File: src/rtl/ifid_stall_ctrl.sv
// IF/ID pipeline register with stall hold, flush squash and a saturating stall counter.
// pc_en and bubble_ex are combinational; every other output comes straight from a register.
module ifid_stall_ctrl #(
    parameter int          FLUSH_CYCLES = 1,
    parameter logic [15:0] NOP_INSTR    = 16'h0800
) (
    input  logic        clk,
    input  logic        rst,
    input  logic        stall,
    input  logic        flush,
    input  logic [15:0] instr_if,
    input  logic [15:0] pc_plus2_if,
    input  logic        valid_if,
    output logic        pc_en,
    output logic        bubble_ex,
    output logic [15:0] instr_id,
    output logic [15:0] pc_plus2_id,
    output logic        valid_id,
    output logic [1:0]  state,
    output logic [15:0] stall_cnt
);

    typedef enum logic [1:0] {
        ST_RUN    = 2'b00,
        ST_HOLD   = 2'b01,
        ST_SQUASH = 2'b10
    } state_t;

    // Squash edges still owed after the flush edge itself
    localparam logic [2:0] SQ_RELOAD = 3'(FLUSH_CYCLES - 1);

    state_t      r_state;
    logic [2:0]  r_sq_cnt;
    logic [15:0] r_instr_id;
    logic [15:0] r_pc_plus2_id;
    logic        r_valid_id;
    logic [15:0] r_stall_cnt;

    state_t      w_state_nxt;
    logic [2:0]  w_sq_cnt_nxt;
    logic [15:0] w_instr_nxt;
    logic [15:0] w_pc_nxt;
    logic        w_valid_nxt;
    logic [15:0] w_stall_cnt_nxt;
    logic        w_pc_en;
    logic        w_bubble_ex;

    // Next-state and control decode; priority flush > squash > stall > fetch
    always_comb begin
        w_state_nxt     = r_state;
        w_sq_cnt_nxt    = r_sq_cnt;
        w_instr_nxt     = r_instr_id;
        w_pc_nxt        = r_pc_plus2_id;
        w_valid_nxt     = r_valid_id;
        w_stall_cnt_nxt = r_stall_cnt;
        w_pc_en         = 1'b1;
        w_bubble_ex     = 1'b0;
        if (rst) begin
            w_state_nxt  = ST_RUN;
            w_sq_cnt_nxt = 3'd0;
        end else if (flush) begin
            w_instr_nxt = NOP_INSTR;
            w_valid_nxt = 1'b0;
            w_bubble_ex = 1'b1;
            if (FLUSH_CYCLES > 1) begin
                w_state_nxt  = ST_SQUASH;
                w_sq_cnt_nxt = SQ_RELOAD;
            end else begin
                w_state_nxt  = ST_RUN;
                w_sq_cnt_nxt = 3'd0;
            end
        end else begin
            case (r_state)
                ST_SQUASH: begin
                    w_instr_nxt = NOP_INSTR;
                    w_valid_nxt = 1'b0;
                    if (r_sq_cnt <= 3'd1) begin
                        w_state_nxt  = ST_RUN;
                        w_sq_cnt_nxt = 3'd0;
                    end else begin
                        w_state_nxt  = ST_SQUASH;
                        w_sq_cnt_nxt = r_sq_cnt - 3'd1;
                    end
                end
                ST_RUN, ST_HOLD: begin
                    if (stall) begin
                        w_pc_en     = 1'b0;
                        w_bubble_ex = 1'b1;
                        w_state_nxt = ST_HOLD;
                        if (r_stall_cnt == 16'hFFFF) begin
                            w_stall_cnt_nxt = r_stall_cnt;
                        end else begin
                            w_stall_cnt_nxt = r_stall_cnt + 16'd1;
                        end
                    end else begin
                        w_state_nxt = ST_RUN;
                        w_pc_nxt    = pc_plus2_if;
                        w_valid_nxt = valid_if;
                        if (valid_if) begin
                            w_instr_nxt = instr_if;
                        end else begin
                            w_instr_nxt = NOP_INSTR;
                        end
                    end
                end
                default: begin
                    w_state_nxt  = ST_RUN;
                    w_sq_cnt_nxt = 3'd0;
                    w_instr_nxt  = NOP_INSTR;
                    w_valid_nxt  = 1'b0;
                end
            endcase
        end
    end

    // Pipeline register, state and counters with synchronous reset
    always_ff @(posedge clk) begin
        if (rst) begin
            r_state       <= ST_RUN;
            r_sq_cnt      <= 3'd0;
            r_instr_id    <= NOP_INSTR;
            r_pc_plus2_id <= 16'h0000;
            r_valid_id    <= 1'b0;
            r_stall_cnt   <= 16'h0000;
        end else begin
            r_state       <= w_state_nxt;
            r_sq_cnt      <= w_sq_cnt_nxt;
            r_instr_id    <= w_instr_nxt;
            r_pc_plus2_id <= w_pc_nxt;
            r_valid_id    <= w_valid_nxt;
            r_stall_cnt   <= w_stall_cnt_nxt;
        end
    end

    assign pc_en       = w_pc_en;
    assign bubble_ex   = w_bubble_ex;
    assign instr_id    = r_instr_id;
    assign pc_plus2_id = r_pc_plus2_id;
    assign valid_id    = r_valid_id;
    assign state       = r_state;
    assign stall_cnt   = r_stall_cnt;

endmodule

File: config.mk
export PLATFORM = ihp-sg13g2
export DESIGN_NAME = ifid_stall_ctrl
export DESIGN_NICKNAME = d
export VERILOG_FILES = /design/src/rtl/ifid_stall_ctrl.sv
export SDC_FILE = /design/constraint.sdc
export NUM_CORES = 1
export LEC_CHECK = 0
export BUFFER_PORTS_ARGS = -buffer_cell sg13g2_buf_2
export CORE_AREA = 24 24 131 134
export DETAILED_ROUTE_END_ITERATION = 12
export DIE_AREA = 0 0 155 158
export GPL_TIMING_DRIVEN = 0
export PLACE_DENSITY = 0.77
export SLEW_MARGIN = 15
export SYNTH_ARGS = -nofsm -noshare
export SYNTH_HDL_FRONTEND = slang
export SYNTH_SLANG_ARGS = --single-unit
File: constraint.sdc
create_clock -name clk -period 1.2 [get_ports clk]
set_clock_uncertainty 0.15 [all_clocks]
set_input_delay 0.24 -clock clk [delete_from_list [all_inputs] [get_ports clk]]
set_output_delay 0.24 -clock clk [all_outputs]
set_load 0.05 [all_outputs]
# Word level (Yosys, flattened, before mapping)
# Index checks and enable logic that the tools add are counted.
# totals
register_bits	54
latchBits	0
mem_bits_rw	0
mem_bits_ro	0
in_bits	37
memories	0
# classes
addsub	2
mul	0
div_mod_pow	0
order_cmp	1
n_eq_ne	3
n_shift	0
n_mux	14
bitwise_logic	4
reduce_logical	6
# op_table
operator	count
16-bit by 1-bit adder with 16-bit output (second input constant)	1
16-bit equality test (second input constant)	1
16-bit two-way mux	1
1-bit two-way mux	9
3-bit one-hot mux with 2 select lines	1
1-bit inverter	4
2-bit one-hot mux with 2 select lines	1
4-bit AND reduction	1
2-bit OR reduction	2
3-bit by 1-bit less-or-equal comparator with 1-bit output (second input constant)	1
3-bit two-way mux	1
3-bit AND reduction	1
3-bit OR reduction	1
3-bit by 1-bit subtractor with 3-bit output (second input constant)	1
2-bit by 1-bit equality test with 1-bit output (second input constant)	1
2-bit equality test (second input constant)	1
2-bit zero test	1
2-bit two-way mux	1

# Longest topological paths before layout
# Gate-level depths: netlist (run 1).
# depth
ltp_word	5
depth_mapped	7
mapped_depth_nobuf	4

# Worst setup path before layout (run 1)
# No wires, ideal clock.
# synth_timing
path_type	register to register
startpoint	register r_stall_cnt[1], in the netlist stall_cnt[1]
endpoint	register r_stall_cnt[11], in the netlist stall_cnt[11]
setup_ps	122
arrival_ps	1192
required_ps	928
slack_ps	-264
path_stages_with_launch	5
path_buffers	0
period_less_slack_ps	1464
cell_sequence	dfrbpq_1 -> and4_2 -> nand4_1 -> nor4_1 -> mux2_1
# synth_via
elab_chain_len	3
word_cells_on_any_way	4
cone_classes	add/sub (1); eq/ne (1); bitwise (1); reduce/logical (1)
# synth_lines
element	line_no	text
start, declared	37	logic [15:0] r_stall_cnt;
start signal, assigned	131	r_stall_cnt <= w_stall_cnt_nxt;
branches (longest 3 deep; another with 16-bit by 1-bit adder with 16-bit output)	-	
# Parallel ways; which one is timed is not known.
# A chain may end at the register's enable or synchronous reset.

# Worst setup path in the final report (run 1)
# layout_timing
startpoint	register r_state[1], in the netlist state[1]
endpoint	output port pc_en
# layout_via
elab_chain_len	5
word_cells_on_any_way	6
cone_classes	eq/ne (1); mux (3); reduce/logical (2)
# layout_lines
element	line_no	text
start, declared	32	state_t r_state;
start signal, assigned	126	r_state <= w_state_nxt;
2-bit by 1-bit equality test with 1-bit output or 2-bit zero test (tied branches)	73	case (r_state)
2-bit OR reduction *	73	
1-bit two-way mux *	73	
1-bit two-way mux *	61	end else if (flush) begin
1-bit two-way mux *	58	if (rst) begin
end, declared	14	output logic pc_en,
# Every way passes the cells marked *; elsewhere a longest branch is shown, timed or not.

==> summary.md, run 1 <==
| Metric | Value |
|---|---|
| Run status | complete, but fails checks |
| Failing checks | negative setup slack |
| Final hold violation count | 0 |
| Most frequent CP cell | buf_16 |
| Die area | 24490 um^2 |
| Nets | 500 |
| Number of max-cap violations | 0 |
| Max_slew headroom | 90.53% |
| Die H | 158 um |
| Cells after synthesis | 256 |
| TritonCTS Buffers | 9 |
| Fill cell count | 597 |
| Drt total wl | 11210 um |
| Sequential area share after synthesis | 59.08% |
| Final core occ | 60.88% |
| Antenna violations before repair | 0 |
| Critical path's largest stage delay | 200 ps |
| Slew Limit Fails | 0 |
| CTS root buf | buf_4 |
| Slowest CP cell | dfrbpq_2 |
| Seq cells post-synth | 54 |
| Post-Synthesis Cell Area | 4478 um^2 |
| Max-fanout violation count | 0 |
| Tapcell count | 0 |
| Clock power share | 20.4% |
| Synthesis-to-layout area growth | 53.32% |
| Sw frac | 17.06% |
| Std cell rows | 28 |
| Crit-path leading delay family | buffers and inverters |
| Gr ovfl total | 0 |
| Remaining antenna violation count | 0 |
| CTS tree | built |
| RSZ-0062 raised after global routing | yes |
| Critical path type | reg -> out |
| DRC viols | 0 |
| Detailed Place HPWL | 8163 um |
| Peak VDD IR | 5856 uV |
| Vias in the first global route | 2489 |
| Tmin final | 1486 ps |
| Area of the multi-input gates | 1669 um^2 |
| FF-to-FF Start | state[1]$_SDFF_PP0_ |
| Min-delay src | pc_plus2_if[11] |
| Yosys warnings | 1 |
| Port-buffer cells | 88 |
| Die width | 155 um |
| Internal power | 2940 uW |
| GPL Wtd Cong | 0.5584 |
| CP endpoint | pc_en |
| Avg Cell Area, Syn | 17.49 um^2 |
| CP startpoint | state[1]$_SDFF_PP0_ |
| P_sw | 604.9 uW |
| Arrival time worst endpoint | 1100 ps |
| Largest net degree at the start of global routing | 9 |
| # H-tree levels | 3 |
| Startpoint types | flop |
| Worst hold path class | in -> reg |
| Fraction of layout cells with a size suffix above 1 | 33.97% |
| CP endpoint kind | output pin |
| Register area | 2665 um^2 |
| Placed cells | 407 |
| Register clock-pin slew on the reported worst setup and hold paths | 50 ps |
| Post-synthesis cell type count | 29 |
| Worst path required time | 810 ps |
| Sequential Power Share | 70.1% |
| Inserted Diodes | 0 |
| Worst reg2reg endpoint | stall_cnt[10]$_SDFFE_PP0P_ |
| # IOs | 90 |
| Worst path cell trace | buf_8 > nand2b_2 > nor3_2 > buf_8 > buf_16 > buf_16 > inv_8 > buf_16 |
| Layout Cells excl Fill | 468 |
| Power per Cell Area | 516.3 nW/um^2 |
| Lkg Pwr | 0.3239 uW |
| Clock tree sinks | 54 |
| First-pass GRT wire length | 16610 um |
| Gr usage total | 6.181% |
| Reg-to-reg slack, setup | -270 ps |
| FF-to-FF path depth | 10 |
| Initial DRC count | 116 |
| F_max | 673.1 MHz |
| WL/cell | 23.96 um |
| Max Fanout on Critical Path | 2 |
| WP depth | 8 |
| Core Area | 11280 um^2 |
| 1st-pass router iterations | 4 |
| Worst path bufs/invs | 6 |
| Longest Clk Path Bufs | 2 |
| Vias per cell | 5.075 |
| Logic gate share of total power | 9.5% |
| Pre-CTS WS | -672.6 ps |
| Vias post-DR | 2375 |
| Worst slew pin tran | 237.5 ps |
| Final WS setup | -285.7 ps |
| Initial Util | 39.70% |
| Skew-Pair Late Insertion Delay | 240 ps |
| Period utilization | 123.8% |
| Setup violations, final | 44 |
power by group through the flow:
| stage | registers (uW) | logic, uW | clock network, uW |
|---|---|---|---|
| after floorplan | 2590 | 94.0 | 0 |
| after global placement | 2520 | 256 | 0 |
| after detailed placement | 2530 | 267 | 0 |
| after CTS | 2480 | 319 | 757 |
| after global routing | 2480 | 363 | 834 |
| final | 2480 | 336 | 724 |
what timing repair did:
item,in CTS,in global routing
hold buffers,1,3
resized for setup,50,23
hold endpoints to repair,1,3
endpoints found under the setup margin,42,53
setup buffers,40,18
pin swaps,18,15
layout by cell type (no fill, tap or decap), drive strengths merged, types with 5 or more instances in the layout:
cell and count:
a21oi 24, nand4 6, inv 29, dfrbpq 54, tiehi 54, a22oi 17, mux2 5, nor2b 10
nor2 13, nor3 14, nand3 9, buf 164, nand2 38, o21ai 6
synthesized netlist by cell type:
| cell | number | area [um^2] |
|---|---|---|
| nand3b_1 | 3 | 38.10 |
| and4_1 | 3 | 43.55 |
| inv_4 | 1 | 10.89 |
| nor3_1 | 11 | 99.79 |
| nor2b_2 | 1 | 12.70 |
| and4_2 | 1 | 16.33 |
| nand3_1 | 9 | 81.65 |
| a221oi_1 | 1 | 14.52 |
| nor2_1 | 13 | 94.35 |
| and3_1 | 3 | 38.10 |
| dfrbpq_1 | 54 | 2645 |
| nand2b_1 | 2 | 18.14 |
| and2_1 | 4 | 36.29 |
| nor2b_1 | 9 | 81.65 |
| nor3_2 | 3 | 48.99 |
| tiehi | 1 | 7.258 |
| buf_8 | 1 | 23.59 |
| buf_1 | 6 | 43.55 |
| buf_2 | 2 | 18.14 |
| buf_4 | 2 | 29.03 |
| nor4_1 | 3 | 32.66 |
| mux2_1 | 5 | 90.72 |
| inv_1 | 26 | 141.5 |
| a21oi_1 | 24 | 217.7 |
| o21ai_1 | 6 | 54.43 |
| a21o_1 | 1 | 12.70 |
| nand2_1 | 38 | 275.8 |
| a22oi_1 | 17 | 184.4 |
| nand4_1 | 6 | 65.32 |
flip-flops by register name (all words and copies together), names as in the netlist:
name and cells:
instr_id 16, pc_plus2_id 16, r_sq_cnt 3, stall_cnt 16, state 2, valid_id 1
tightest hold or removal path, cell delays in order:
cell	delay (ps)
buf_2	60
nand2_1	30
a21oi_1	50
area by class of cell:
cell class / instances / share of cell area [%]
flip-flops and latches: 54 / 38.82
multi-input cells: 163 / 24.31
repair buffers: 144 / 23.34
tie cells: 54 / 5.708
plain buffers: 10 / 2.828
clock buffers: 14 / 2.431
inverters: 27 / 2.405
clock inverters: 2 / 0.1586
worst min-delay path by stage:
stage	to	slack (ps)	cells after the start
6_report	pc_plus2_id[11]$_SDFFE_PP0P_	20	3
5_1_grt	pc_plus2_id[4]$_SDFFE_PP0P_	2	3
4_1_cts	pc_plus2_id[9]$_SDFFE_PP0P_	8	3
3_5_place_dp	pc_plus2_id[0]$_SDFFE_PP0P_	140	2
3_3_place_gp	pc_plus2_id[11]$_SDFFE_PP0P_	140	2
2_1_floorplan	r_sq_cnt[2]$_SDFFE_PP0N_	120	1
layer usage:
metal   part of all wire (%)  vias to the layer above  global-route usage (%)  routed length [um]
Metal2                    55                     1058                   15.49                6167
Metal3                    44                       32                   9.917                4934
Metal1                     -                     1285                       -                   -
Metal5                     0                        -                       0                   0
Metal4                   1.0                        0                       0                 112
through the flow:
step	total power (uW)	setup TNS, ps	hold slack [ps]	area (um^2)
2_1_floorplan	2684	-852.7	121.1	4917
3_3_place_gp	2779	-5610	135.6	5715
3_5_place_dp	2793	-13120	139.1	5788
4_1_cts	3559	-2774	7.996	6583
5_1_grt	3678	-9162	1.886	6866
6_report	3545	-5443	18.51	6866
logic make-up after synthesis:
family / Yosys count / synth area share, %
other cells: 1 / 0.1621
mux: 5 / 2.026
simple gates: 109 / 21.96
buf+inv: 38 / 5.957
flops: 54 / 59.08
compound gates: 49 / 10.81
(Power assumes the default switching activity.)
==> run 2, diff against run 1 <==
==> constraint.sdc (replaced) <==
create_clock -name clk -period 1.2 [get_ports clk]
set_clock_uncertainty 0.15 [all_clocks]
set_input_delay 0 -clock clk [delete_from_list [all_inputs] [get_ports clk]]
set_output_delay 0 -clock clk [all_outputs]
set_load 0.05 [all_outputs]
==> run 2 against run 1 <==
Effect of this change:
- the flow still finishes with violations (negative setup slack)
- via count increased by 6.1%
- critical path depth decreased by 2
- worst hold slack lost 16 ps
- worst setup slack better by 250 ps
- core utilization up 2.3 points
- power is 1.5% higher
- cell area is 3.9% higher
- die area did not move
- sequential power is essentially flat
- critical endpoint is now stall_cnt[7]$_SDFFE_PP0P_
==> summary.md, run 2 (synthesized netlist as in run 1, its figures left out) <==
| Metric | Value |
|---|---|
| Run status | complete, but fails checks |
| Failing checks | negative setup slack |
| Gr ovfl total | 0 |
| Tmin final | 1231 ps |
| Final WS setup | -31.21 ps |
| Initial DRC count | 153 |
| TritonCTS Buffers | 9 |
| GPL Wtd Cong | 0.5486 |
| Register clock-pin slew on the reported worst setup and hold paths | 60 ps |
| Hold slack | 2.168 ps |
| Post-DP Area | 5755 um^2 |
| Die area | 24490 um^2 |
| Max Fanout on Critical Path | 4 |
| DRC viols | 0 |
| Commonest non-fill, non-tap cell in the layout | buf_2 |
| # H-tree levels | 3 |
| Port-buffer cells | 88 |
| Remaining antenna violation count | 0 |
| RSZ-0062 raised after global routing | yes |
| Power per Cell Area | 504.7 nW/um^2 |
| First-pass GRT wire length | 17040 um |
| Core Area | 11280 um^2 |
| Clock power share | 20.1% |
| Longest Clk Path Bufs | 2 |
| Startpoint types | flop |
| Sw frac | 17.05% |
| Tapcell count | 0 |
| Drt total wl | 11670 um |
| Setup violations, final | 3 |
| Final hold violation count | 0 |
| FF-to-FF Start | stall_cnt[3]$_SDFFE_PP0P_ |
| Pwr Total | 3599 uW |
| Synthesis-to-layout area growth | 59.24% |
| CP endpoint kind | flop |
| Die H | 158 um |
| Arrival time worst endpoint | 1200 ps |
| Max-fanout violation count | 0 |
| Slew Limit Fails | 0 |
| P_sw | 613.5 uW |
| WL/cell | 23.57 um |
| Fraction of layout cells with a size suffix above 1 | 30.10% |
| Clock tree sinks | 54 |
| Worst slew pin tran | 223.7 ps |
| Antenna violations before repair | 0 |
| Internal power | 2985 uW |
| Detailed Place HPWL | 8178 um |
| CTS tree | built |
| Initial Util | 39.70% |
| Largest net degree at the start of global routing | 9 |
| Vias per cell | 5.093 |
| Die width | 155 um |
| Lkg Pwr | 0.3159 uW |
| Critical path type | reg -> reg |
| Inserted Diodes | 0 |
| Final design area excluding fillers | 7131 um^2 |
| Fill cell count | 555 |
| Commonest non-fill, non-tap cells in the layout | buf_2 (92), tiehi (54), dlygate4sd3_1 (41) |
| Gr usage total | 6.391% |
| Sequential Power Share | 69.1% |
| Min-delay src | flush |
| Register area | 2673 um^2 |
| Vias post-DR | 2521 |
| Worst path required time | 1170 ps |
| F_max | 812.2 MHz |
| Area of the multi-input gates | 1631 um^2 |
| Peak VDD IR | 6491 uV |
| CTS root buf | buf_4 |
| Vias in the first global route | 2448 |
| Period utilization | 102.6% |
| Nets | 527 |
| Skew-Pair Late Insertion Delay | 240 ps |
| Worst hold path class | in -> reg |
| Std cell rows | 28 |
| Max_slew headroom | 91.08% |
| # IOs | 90 |
| 1st-pass router iterations | 4 |
| CP startpoint | stall_cnt[3]$_SDFFE_PP0P_ |
| Number of max-cap violations | 0 |
| Logic gate share of total power | 10.8% |
run 2: changes by cell type in the layout (fill, tap and decap cells not counted), moves of 3 or more:
| cell | before | now |
|---|---|---|
| dlygate4sd3_1 | 4 | 41 |
| buf_8 | 16 | 5 |
| dfrbpq_1 | 43 | 39 |
| dfrbpq_2 | 11 | 15 |
| a21oi_1 | 20 | 23 |
| a21oi_2 | 4 | 1 |
| buf_2 | 89 | 92 |
run 2: layout make-up:
class / instances / area share, %
flip-flops and latches: 54 / 37.48
repair buffers: 171 / 27.10
multi-input cells: 163 / 22.88
tie cells: 54 / 5.496
clock buffers: 14 / 2.341
inverters: 27 / 2.316
plain buffers: 10 / 2.239
clock inverters: 2 / 0.1527
run 2: power groups by stage:
stage / logic, uW / clock network [uW] / registers (uW)
finish: 388 / 725 / 2490
floorplan: 89.8 / 0 / 2590
global route: 417 / 821 / 2480
global placement: 251 / 0 / 2520
CTS: 374 / 762 / 2480
detailed placement: 261 / 0 / 2530
run 2: layer usage:
layer	routed length (um)	share of wire (%)	track usage, %
Metal2	6246	54	16.56
Metal3	5084	44	9.845
Metal4	334	2.9	0
Metal5	0	0	0
run 2: worst max-delay path, cell delays in order, from the launching register on:
cell	delay, ps
dfrbpq_2	200
and4_2	190
nand4_1	100
buf_4	120
buf_4	80
nor3_2	110
mux2_1	180
run 2: path summary, 6_finish.rpt:
kind,slack (ps),endpoint,cells past startpoint
max reg2reg,-30,stall_cnt[7]$_SDFFE_PP0P_,6
min reg2reg,150,pc_plus2_id[8]$_SDFFE_PP0P_,2
min,2,pc_plus2_id[8]$_SDFFE_PP0P_,6
max,-30,stall_cnt[7]$_SDFFE_PP0P_,6
run 2: through the flow:
stage	std cells	setup TNS, ps	setup WS, ps	utilization [%]
final	495	-50.67	-31.21	63.22
after global routing	495	-430.8	-85.97	63.22
after CTS	480	-551.6	-59.98	61.47
after detailed placement	407	-7509	-397.1	51.03
after global placement	397	-1564	-163.4	50.39
after floorplan	309	-616.6	-130.2	-
run 2: what timing repair did:
action                     in CTS  in global routing
hold endpoints to repair       45                 12
setup endpoints to repair      41                 43
resized for setup              32                 17
pin swaps                      10                 16
setup buffers                  25                 20
hold buffers                   38                  3
==> run 3, diff against run 2 <==
--- a/config.mk
+++ b/config.mk
@@ -10,7 +10,7 @@
 export DETAILED_ROUTE_END_ITERATION = 12
 export DIE_AREA = 0 0 155 158
 export GPL_TIMING_DRIVEN = 0
-export PLACE_DENSITY = 0.77
+export PLACE_DENSITY_LB_ADDON = 0.3
 export SLEW_MARGIN = 15
 export SYNTH_ARGS = -nofsm -noshare
 export SYNTH_HDL_FRONTEND = slang
==> constraint.sdc (replaced) <==
create_clock -name clk -period 1 [get_ports clk]
set_clock_uncertainty 0.15 [all_clocks]
set_input_delay 0 -clock clk [delete_from_list [all_inputs] [get_ports clk]]
set_output_delay 0 -clock clk [all_outputs]
set_load 0.05 [all_outputs]
==> run 3 against run 2 <==
Effect of this change:
- the flow finishes with violations (negative hold slack, negative setup slack)
- cell area grew 5.4%
- largest power group unchanged
- power grew 21%
- flip-flop and latch count unchanged
- combinational power increased by 26%
- worst setup slack lost 210 ps
- register-to-register slack got worse by 200 ps
- sequential power up 20%
==> summary.md, run 3 (synthesized netlist as in run 1, its figures left out) <==
| Metric | Value |
|---|---|
| CTS tree | built |
| Power per Cell Area | 578.6 nW/um^2 |
| Startpoint types | flop |
| CP endpoint kind | output pin |
| Critical path's largest stage delay | 200 ps |
| Critical path type | reg -> out |
| Vias post-DR | 2565 |
| # IOs | 90 |
| Worst path cell trace | buf_8 > nand2b_2 > nor3_2 > buf_8 > buf_16 > buf_16 > inv_8 > buf_16 |
| Tmin final | 1241 ps |
| Peak VDD IR | 10220 uV |
| F_max | 806.0 MHz |
| Nets | 543 |
| Die H | 158 um |
| Failing checks | negative hold slack, negative setup slack |
| Run status | complete, but fails checks |
| Commonest non-fill, non-tap cells in the layout | buf_2 (97), tiehi (54), buf_1 (44) |
| Die area | 24490 um^2 |
| Gr ovfl total | 0 |
| Antenna violations before repair | 0 |
| 1st-pass router iterations | 4 |
| Drt total wl | 12120 um |
| Max Fanout on Critical Path | 3 |
| Max-fanout violation count | 0 |
| Clock tree sinks | 54 |
| Lkg Pwr | 0.2970 uW |
| Crit-path leading delay family | buffers and inverters |
| Hold-fix buffers, CTS | 37 |
| Die width | 155 um |
| Vias in the first global route | 2599 |
| CTS root buf | buf_4 |
| # H-tree levels | 3 |
| Pwr Total | 4347 uW |
| DRC viols | 0 |
| Max_slew headroom | 92.97% |
| Final hold violation count | 13 |
| Worst path required time | 850 ps |
| Hold slack | -258.3 ps |
| First-pass GRT wire length | 18180 um |
| Core Area | 11280 um^2 |
| Largest net degree at the start of global routing | 9 |
| Number of max-cap violations | 0 |
| GPL Wtd Cong | 0.5312 |
| Period utilization | 124.1% |
| Remaining antenna violation count | 0 |
| Arrival time worst endpoint | 1090 ps |
| Detailed Place HPWL | 8065 um |
| Initial DRC count | 149 |
| Fraction of layout cells with a size suffix above 1 | 34.83% |
| Worst slew pin tran | 176.4 ps |
| Commonest non-fill, non-tap cell in the layout | buf_2 |
| Final core occ | 66.62% |
| Final WS setup | -240.7 ps |
| Inserted Diodes | 0 |
| Port-buffer cells | 88 |
| Synthesis-to-layout area growth | 67.79% |
| TritonCTS Buffers | 9 |
| Slew Limit Fails | 0 |
| Vias per cell | 5.020 |
| Gr usage total | 6.791% |
| Slowest CP cell | dfrbpq_2 |
| WL/cell | 23.71 um |
| Setup TNS Final | -8230 ps |
| Skew-Pair Late Insertion Delay | 240 ps |
| Post-DP Area | 5833 um^2 |
| Worst path bufs/invs | 6 |
| RSZ-0062 raised after global routing | yes |
| Longest Clk Path Bufs | 2 |
| Initial Util | 39.70% |
| Setup violations, final | 56 |
| Register clock-pin slew on the reported worst setup and hold paths | 60 ps |
| Most frequent CP cell | buf_16 |
| Worst hold path class | in -> reg |
| Std cell rows | 28 |
| Tapcell count | 0 |
| Final design area excluding fillers | 7513 um^2 |
[run 3: changes by cell type in the layout (fill, tap and decap cells not counted), moves of 4 or more]
cell           change
a21oi_1            -4
a21oi_2            +4
buf_1              +5
buf_2              +5
buf_8              +9
dlygate4sd3_1      -4
nor3_1             -5
nor3_2             +5
[run 3: per-stage QoR]
| step | std cells | setup WS, ps |
|---|---|---|
| final | 511 | -240.7 |
| after floorplan | 309 | -330.0 |
| after global placement | 397 | -356.8 |
| after CTS | 505 | -279.9 |
| after detailed placement | 407 | -683.4 |
| after global routing | 511 | -309.4 |
[run 3: what timing repair did]
action,4_1_cts,5_1_grt
endpoints found under the hold margin,46,14
setup endpoints to repair,54,57
pin swaps,26,20
gates resized for setup,65,14
setup buffers,46,10
[run 3: worst reg2reg max path, stage by stage (launching register included)]
cell	delay, ps
dfrbpq_2	200
buf_8	70
nand2b_2	120
nor3_2	120
buf_8	110
buf_16	70
buf_16	60
buf_2	100
a22oi_1	80
inv_1	40
[run 3: power by group]
group	internal [uW]	switching, uW	total (uW)
registers	2970	16.8	2980
logic	240	250	490
clock network	394	478	873
[run 3: final timing paths]
path                                from                          end  slack [ps]  cells after the start
max                  state[1]$_SDFF_PP0_                        pc_en        -240                      8
max reg2reg          state[1]$_SDFF_PP0_    instr_id[12]$_SDFFE_PP0N_        -230                      9
min reg2reg  pc_plus2_id[8]$_SDFFE_PP0P_  pc_plus2_id[8]$_SDFFE_PP0P_         150                      2
min                                flush          state[1]$_SDFF_PP0_        -260                      2
[run 3: area by class of cell]
type | instances | area (um^2)
fill | 542 | 3765
sequential | 54 | 2674
timing repair buffer | 186 | 2145
multi-input combinational | 163 | 1707
tie | 54 | 391.9
buffer | 11 | 252.2
clock buffer | 14 | 166.9
inverter | 27 | 165.1
clock inverter | 2 | 10.89
[run 3: layer usage]
metal	vias up	share of wire [%]	routed length (um)	GRT usage [%]
Metal5	-	0	0	0
Metal2	1112	55	6617	18.03
Metal4	0	4.2	512	0.2104
Metal3	88	41	4985	9.974
Metal1	1365	-	-	-
